**src/rtl/mem_pkg.sv**
```systemverilog
// ============================================================================
// Module   : mem_pkg
// Purpose  : Shared store-size encoding and formatted store entry type.
// Revision : 1.0
// ============================================================================
`default_nettype none

package mem_pkg;

  typedef enum logic [1:0] {
    SZ_BYTE   = 2'b00,
    SZ_HALF   = 2'b01,
    SZ_WORD   = 2'b10,
    SZ_DOUBLE = 2'b11
  } mem_size_t;

  typedef struct packed {
    logic [63:0] wdata;
    logic [7:0]  be;
    logic        misaligned;
    logic        trunc;
  } st_entry_t;

  localparam int unsigned ENTRY_W = $bits(st_entry_t);

endpackage

`default_nettype wire

```
**src/rtl/store_lane_fmt.sv**
```systemverilog
// ============================================================================
// Module   : store_lane_fmt
// Purpose  : Combinational narrowing, lane placement, alignment and
//            truncation check for one store request.
// Revision : 1.0
// ============================================================================
`default_nettype none

module store_lane_fmt
  import mem_pkg::*;
(
  input  mem_size_t   size_i,
  input  logic [2:0]  addr_i,
  input  logic [63:0] data_i,
  output st_entry_t   entry_o
);

  logic [63:0] narrow_w;
  logic [7:0]  be_base_w;
  logic        mis_w;
  logic        trunc_w;

  always_comb begin
    narrow_w  = data_i;
    be_base_w = 8'hFF;
    mis_w     = 1'b0;
    trunc_w   = 1'b0;
    case (size_i)
      SZ_BYTE: begin
        narrow_w  = {56'd0, data_i[7:0]};
        be_base_w = 8'h01;
        trunc_w   = (data_i[63:8] != {56{data_i[7]}});
      end
      SZ_HALF: begin
        narrow_w  = {48'd0, data_i[15:0]};
        be_base_w = 8'h03;
        mis_w     = addr_i[0];
        trunc_w   = (data_i[63:16] != {48{data_i[15]}});
      end
      SZ_WORD: begin
        narrow_w  = {32'd0, data_i[31:0]};
        be_base_w = 8'h0F;
        mis_w     = |addr_i[1:0];
        trunc_w   = (data_i[63:32] != {32{data_i[31]}});
      end
      default: begin
        mis_w = |addr_i;
      end
    endcase
  end

  // Misaligned stores keep the narrow value unshifted and write no lanes.
  always_comb begin
    entry_o            = '0;
    entry_o.misaligned = mis_w;
    entry_o.trunc      = trunc_w;
    if (mis_w) begin
      entry_o.wdata = narrow_w;
      entry_o.be    = 8'h00;
    end else begin
      entry_o.wdata = narrow_w << {addr_i, 3'b000};
      entry_o.be    = be_base_w << addr_i;
    end
  end

endmodule

`default_nettype wire

```
**src/rtl/store_formatter.sv**
```systemverilog
// ============================================================================
// Module   : store_formatter
// Purpose  : Registered store formatter with valid/ready handshake, two-entry
//            skid buffer and saturating fault counter.
// Revision : 1.0
// ============================================================================
`default_nettype none

module store_formatter
  import mem_pkg::*;
#(
  parameter int unsigned FAULT_CNT_W = 8
) (
  input  logic                   clk,
  input  logic                   reset,
  input  logic                   in_valid,
  output logic                   in_ready,
  input  logic [63:0]            in_data,
  input  logic [1:0]             in_size,
  input  logic [2:0]             in_addr,
  output logic                   out_valid,
  input  logic                   out_ready,
  output logic [63:0]            out_wdata,
  output logic [7:0]             out_be,
  output logic                   out_misaligned,
  output logic                   out_trunc,
  output logic [FAULT_CNT_W-1:0] fault_count
);

  localparam logic [FAULT_CNT_W-1:0] FAULT_MAX = {FAULT_CNT_W{1'b1}};

  st_entry_t              fmt_w;
  st_entry_t              main_q, main_d;
  st_entry_t              skid_q, skid_d;
  logic                   main_valid_q, main_valid_d;
  logic                   skid_valid_q, skid_valid_d;
  logic [FAULT_CNT_W-1:0] fault_q, fault_d;
  logic                   in_acc_w;
  logic                   out_xfer_w;

  store_lane_fmt u_fmt (
    .size_i  (mem_size_t'(in_size)),
    .addr_i  (in_addr),
    .data_i  (in_data),
    .entry_o (fmt_w)
  );

  assign in_acc_w   = in_valid && !skid_valid_q;
  assign out_xfer_w = main_valid_q && out_ready;

  always_comb begin
    main_d       = main_q;
    skid_d       = skid_q;
    main_valid_d = main_valid_q;
    skid_valid_d = skid_valid_q;
    fault_d      = fault_q;

    // Main register always holds the oldest entry; skid drains first.
    if (!main_valid_q || out_xfer_w) begin
      if (skid_valid_q) begin
        main_d       = skid_q;
        main_valid_d = 1'b1;
        skid_valid_d = 1'b0;
      end else if (in_acc_w) begin
        main_d       = fmt_w;
        main_valid_d = 1'b1;
      end else begin
        main_valid_d = 1'b0;
      end
    end else if (in_acc_w) begin
      skid_d       = fmt_w;
      skid_valid_d = 1'b1;
    end

    if (out_xfer_w && (main_q.misaligned || main_q.trunc) && (fault_q != FAULT_MAX)) begin
      fault_d = fault_q + 1'b1;
    end
  end

  always_ff @(posedge clk) begin
    if (reset) begin
      main_q       <= '0;
      skid_q       <= '0;
      main_valid_q <= 1'b0;
      skid_valid_q <= 1'b0;
      fault_q      <= '0;
    end else begin
      main_q       <= main_d;
      skid_q       <= skid_d;
      main_valid_q <= main_valid_d;
      skid_valid_q <= skid_valid_d;
      fault_q      <= fault_d;
    end
  end

  assign in_ready       = !skid_valid_q;
  assign out_valid      = main_valid_q;
  assign out_wdata      = main_q.wdata;
  assign out_be         = main_q.be;
  assign out_misaligned = main_q.misaligned;
  assign out_trunc      = main_q.trunc;
  assign fault_count    = fault_q;

endmodule

`default_nettype wire

```
**config.mk**
```make
export PLATFORM = asap7
export DESIGN_NAME = store_formatter
export DESIGN_NICKNAME = d
export VERILOG_FILES = /design/src/rtl/mem_pkg.sv /design/src/rtl/store_lane_fmt.sv /design/src/rtl/store_formatter.sv
export SDC_FILE = /design/constraint.sdc
export NUM_CORES = 1
export LEC_CHECK = 0
export BUFFER_PORTS_ARGS = -buffer_cell BUFx3_ASAP7_75t_R
export CAP_MARGIN = 30
export CORE_UTILIZATION = 39
export CORNER = TC
export CTS_CLUSTER_DIAMETER = 10
export DETAILED_ROUTE_END_ITERATION = 6
export GPL_ROUTABILITY_DRIVEN = 0
export GPL_TIMING_DRIVEN = 1
export SLEW_MARGIN = 20
export SYNTH_ARGS = -nofsm -noshare
export SYNTH_HDL_FRONTEND = slang
export SYNTH_HIERARCHICAL = 1
export SYNTH_MINIMUM_KEEP_SIZE = 0
export SYNTH_SLANG_ARGS = --single-unit
export TNS_END_PERCENT = 100
```
**constraint.sdc**
```tcl
# times in ps, capacitances in fF
create_clock -name clk -period 450 [get_ports clk]
set_clock_uncertainty 5 [all_clocks]
set_input_delay 90 -clock clk [delete_from_list [all_inputs] [get_ports clk]]
set_output_delay 90 -clock clk [all_outputs]
set_load 0.5 [all_outputs]
```
==> Yosys cells after proc, flatten, opt, wreduce, memory -nomap -nowiden <==
Index checks and enable logic that the tools add are counted.
{ "op_classes": {"addsub": 1, "eq_ne": 6, "shift": 2, "n_mux": 9, "n_bitwise": 1, "n_reduce_logical": 15} }
{ "op_table": {"columns": ["operator", "count"], "rows": [
  ["64-bit one-hot mux with 3 select lines", 1],
  ["74-bit 2-to-1 mux", 2],
  ["72-bit 2-to-1 mux", 1],
  ["64-bit by 6-bit left shift with 64-bit output", 1],
  ["56-bit inequality test", 1],
  ["48-bit inequality test", 1],
  ["32-bit inequality test", 1],
  ["8-bit one-hot mux with 3 select lines", 1],
  ["8-bit by 1-bit adder with 8-bit output (second input constant)", 1],
  ["8-bit inequality test (second input constant)", 1],
  ["8-bit by 3-bit left shift with 8-bit output", 1],
  ["1-bit one-hot mux with 3 select lines", 2],
  ["1-bit logical AND", 4],
  ["2-bit AND reduction", 2],
  ["2-bit OR reduction", 2],
  ["3-bit OR reduction", 1],
  ["2-bit by 1-bit equality test with 1-bit output (second input constant)", 1],
  ["2-bit equality test (second input constant)", 1],
  ["1-bit zero test", 2],
  ["2-bit zero test", 1],
  ["1-bit logical OR", 2],
  ["1-bit 2-to-1 mux", 2],
  ["2-bit nonzero test", 1],
  ["1-bit NOT", 1]
]} }
{ "word_totals": {"register_bits": 158, "output_inout_bits": 84, "wordCells": 45} }

==> Longest topological paths before layout <==
{ "depth": {"word_depth": 6, "mapped_depth": 11, "mapped_depth_nobuf": 8} }

==> Hierarchy <==
The synthesis kept the hierarchy.
{ "modules_own_cells": {"columns": ["module", "instances", "cells_per_inst", "area_each_um2", "seq_area_each_um2"], "rows": [
  ["store_formatter", 1, 793, 101.666, 46.073],
  ["store_lane_fmt", 1, 330, 32.980, 0.000]
]} }

==> Worst setup path after synthesis <==
Ideal clock, no wire load.
{ "synth_timing": {"path_type": "in2reg", "from": "input in_data[51]", "to": "register main_q, in the netlist out_trunc", "arrival_time_ps": 357.0, "t_required_ps": 438.2, "slack_ps": 81.2, "cell_stages": 9, "n_path_buf": 1, "cell_sequence": "OR4x1 > OR5x1 > OR5x1 > OA211x2 > AOI21x1 > OAI21x1 > BUFx2 > AO21x1 > OA211x2"} }
{ "synth_between": {"elab_chain_len": 4, "elab_cells_between_ends": 6} }
{ "synth_rtl": {"columns": ["element", "line", "rtl"], "rows": [
  ["start, declared", "store_formatter.sv:18", "input logic [63:0] in_data,"],
  ["56-bit inequality test, or another cell as far along", "store_lane_fmt.sv:32", "trunc_w = (data_i[63:8] != {56{data_i[7]}});"],
  ["1-bit one-hot mux with 3 select lines *", "store_lane_fmt.sv:28", "case (size_i)"],
  ["net u_fmt.trunc_w", "store_lane_fmt.sv:21", "logic trunc_w;"],
  ["74-bit 2-to-1 mux *", "store_formatter.sv:64", "end else if (in_acc_w) begin"],
  ["74-bit 2-to-1 mux *", "store_formatter.sv:60", "if (skid_valid_q) begin"],
  ["end signal, assigned", "store_formatter.sv:88", "main_q <= main_d;"],
  ["end, declared", "store_formatter.sv:33", "st_entry_t main_q, main_d;"]
]} }
Mark *: on every way through the listed nets, which the timed path passes. The rest lies on a longest branch. The select of a mux whose other input is x is not followed.
A chain may end at the register's enable or synchronous reset.

==> Worst setup path in the final report <==
{ "layout_timing": {"from": "register skid_valid_q", "to": "register main_q, in the netlist out_trunc"} }
{ "layout_between": {"elab_chain_len": 4, "elab_cells_between_ends": 5} }
{ "layout_rtl": {"columns": ["element", "line", "rtl"], "rows": [
  ["start, declared", "store_formatter.sv:36", "logic skid_valid_q, skid_valid_d;"],
  ["start signal, assigned", "store_formatter.sv:91", "skid_valid_q <= skid_valid_d;"],
  ["1-bit zero test", "store_formatter.sv:48", "assign in_acc_w = in_valid && !skid_valid_q;"],
  ["1-bit logical AND", "store_formatter.sv:48", null],
  ["2-bit nonzero test (no source line)", null, null],
  ["2-bit AND reduction (no source line)", null, null]
]} }
Parallel ways exist; a longest one is shown, timed or not.

==> impl_metrics.toml <==
[power]
worst_ir_drop_vdd_mv = 2.74
cellInternalPower_mw = 0.831
pwr-share-comb_pct = 20.2
swShare_pct = 26.3
cellLeakagePower_nw = 137
p_switching_mw = 0.296
share_seq_of_total_power_pct = 41.8
power.share.clock_pct = 38.1
power.density_mw_per_mm2 = 7360

[finish]
n_fill_cell = 1810
multi_input_comb_area_um2 = 76.3
design.final.nets = 1288
flow.area_growth_from_synthesis_pct = 13.6
area_of_all_sequential_standard_cells_um2 = 46.1
antenna_cells = 0
final_cell_utilization_of_the_core_pct = 45.0
final_layout_size_suffix_gt1_share_pct = 35.4
final_cell_count_no_fill = 1364

[floorplan]
start_util_pct = 39.6
die_height_um = 20.6
ioPinCount = 157
design.core.area_um2 = 340
die_area_um2 = 424
cell_row_count = 68
die_w_um = 20.6

[worst_setup_path]
worst_stage_delay_on_the_critical_path_ps = 73
critical_path.cell_chain = "BUFx10 -> NOR2x1 -> AO21x1 -> OA211x2"
cp_slowest_cell = "DFFHQNx3_ASAP7_75t_R"
kind_of_end_point_of_the_critical_path = "register"
worst-path-max-fanout = 148
critical_path.startpoint_type = "register"
path_class = "reg2reg"
critPathRequiredTime_ps = 522
cp_data_arrival_time_ps = 520

[clock_tree]
cts_hold_fix_bufs = 0
clock_path_buffers = 2
post_cts_resize_count = 0
clock_latency_of_the_later_clocked_register_in_the_worst_skew_pair_ps = 87
cts.sinks = 158
cts_made_buffers = 17
cts-htree-levels = 4
worst_setup_hold_path_clk_slew_ps = 16
tritoncts = "done"
postCtsSetupRepairBufs = 0
root_buffer = "BUFx4_ASAP7_75t_R"

[logic_synthesis]
synthArstFlopShare_pct = 0
netlist_top_cells_count = "NAND2x1_ASAP7_75t_R (164), OA211x2_ASAP7_75t_R (161), DFFHQNx1_ASAP7_75t_R (158), AO21x1_ASAP7_75t_R (131), BUFx2_ASAP7_75t_R (98)"
postSynthCellCount = 1123
synth_seq_cells = 158
synth_top_area_cell = "DFFHQNx1_ASAP7_75t_R"
synth.yosys.warnings = 33
number_of_different_library_cells_in_the_post_synthesis_netlist = 34
synth.yosys.seq_area_share_pct = 34.2
synthMostInstantiatedCell = "NAND2x1_ASAP7_75t_R"
postSynthAreaPerCell_um2 = 0.120
mappedNetlistArea_um2 = 135
postSynthNetCount = 1196
synth.top_cells.by_area = "DFFHQNx1_ASAP7_75t_R (34%), OA211x2_ASAP7_75t_R (14%), NAND2x1_ASAP7_75t_R (11%)"
synthFlopType = "DFFHQNx1_ASAP7_75t_R"
post-synth-top-area-fraction_pct = 34.2

[placed_design]
hpwl_um = 2530
detailedPlace.worstSlack_ps = 42.7
port_buffers = 156
placedCellCount = 1332

[sta]
rsz0062_at_grt = "no"
final_count_of_pins_violating_max_slew = 113
minimum_period_implied_by_the_final_worst_setup_slack_ps = 449
timing.final.hold_violations = 0
holdWs_ps = 12.5
setup_tns_ps = 0
final_setup_margin_ps = 1.41
setup_viol_count_final = 0
slew_hr_pct = -83.9
max_freq_mhz = 2230
period_share_pct = 99.7
timing_worst_slew_pin_value_ps = 589

[grt]
grt_first_pass_wirelength_um = 5250
grt_max_degree = 149
grt_overflow_total = 0
global_route.usage.total_pct = 9.74
grt_pass1_vias = 9569

[routing]
final_antenna_net_count = 0
num_vias = 10800
wirelength_um = 3500
pre_repair_dr_iteration_count = 4
drc = 0
detail_route.wl_per_cell_um = 2.57
via_per_inst = 7.91
drt_first_iter_violations = 222

[run]
cap_violations = 0

[status]
failed_checks = "max-slew violations"
status = "finished, violations left"

[hold_path]
worst_hold_path_type = "in2reg"
critical path: cells and delay by family (launching register included):
family	cells	cell delay (ps)
flip-flops	1	73
AO/OA/AOI/OAI	2	71
AND/OR/NAND/NOR	1	65
buffers and inverters	1	39
cells in the final DEF (no fill, tap or decap), types with 5 or more instances in the layout:
cell / Yosys / routed
BUFx3_ASAP7_75t_R: 1 / 171
NAND2x1_ASAP7_75t_R: 164 / 164
OA211x2_ASAP7_75t_R: 161 / 161
DFFHQNx1_ASAP7_75t_R: 158 / 157
AO21x1_ASAP7_75t_R: 131 / 131
INVx1_ASAP7_75t_R: 93 / 92
NOR2x1_ASAP7_75t_R: 82 / 82
AND2x2_ASAP7_75t_R: 37 / 37
AO32x1_ASAP7_75t_R: 36 / 36
AND3x1_ASAP7_75t_R: 29 / 29
AO22x1_ASAP7_75t_R: 29 / 28
BUFx10_ASAP7_75t_R: 0 / 18
OR4x1_ASAP7_75t_R: 15 / 15
AND4x1_ASAP7_75t_R: 12 / 12
OR5x1_ASAP7_75t_R: 10 / 10
OR3x1_ASAP7_75t_R: 10 / 10
AOI21x1_ASAP7_75t_R: 9 / 9
OA21x2_ASAP7_75t_R: 9 / 9
OAI21x1_ASAP7_75t_R: 8 / 8
AND3x2_ASAP7_75t_R: 8 / 8
INVx3_ASAP7_75t_R: 1 / 6
BUFx24_ASAP7_75t_R: 0 / 5
per-stage QoR:
stage	area (um2)	total power, mW
2_1_floorplan	135	0.645
3_3_place_gp	147	0.710
3_5_place_dp	147	0.710
4_1_cts	153	1.13
5_1_grt	153	1.16
6_report	153	1.13
area by class of cell:
class	count	share of cell area (%)
multi-input cells	766	49.9
flip-flops and latches	158	30.1
repair buffers	178	10.7
clock buffers	26	3.61
inverters	94	2.73
well taps	136	2.59
clock inverters	6	0.324
kinds of logic (layout without fill, tap and decap cells):
| kind of cell | count (synthesis) | count (layout) | share of synthesized area (%) |
|---|---|---|---|
| compound gates | 386 | 386 | 30.9 |
| xor+xnor | 1 | 1 | 0.119 |
| simple gates | 379 | 379 | 25.7 |
| buf+inv | 199 | 304 | 9.10 |
| flops | 158 | 158 | 34.2 |
power by group through the flow:
stage / registers, mW / logic [mW] / clock network, mW
2_1_floorplan: 0.482 / 0.163 / 0
3_3_place_gp: 0.485 / 0.225 / 0
3_5_place_dp: 0.485 / 0.225 / 0
4_1_cts: 0.471 / 0.226 / 0.435
5_1_grt: 0.472 / 0.237 / 0.448
6_report: 0.471 / 0.227 / 0.429
registers in the layout (all words and copies together), names as in the netlist:
register / count
out_valid: 1
out_be: 8
out_trunc: 1
out_misaligned: 1
skid_q: 74
skid_valid_q: 1
out_wdata: 64
fault_count: 8
worst paths after layout:
check	cells after the start	end	startpoint	slack, ps
setup reg to reg	4	out_trunc	skid_valid_q	1
hold reg to reg	1	fault_count[7]	fault_count[7]	59
setup / recovery	4	out_trunc	skid_valid_q	1
hold / removal	2	fault_count[7]	reset	13
layer usage:
| layer | routed length, um | global-route usage [%] | vias to the layer above |
|---|---|---|---|
| M1 | - | - | 4162 |
| M2 | 1420 | 23.7 | 5808 |
| M3 | 1560 | 17.4 | 693 |
| M4 | 367 | 3.36 | 118 |
| M5 | 153 | 3.46 | 2 |
| M6 | 0 | 0 | 0 |
| M7 | 0 | 0 | - |
(Power assumes the default switching activity.)
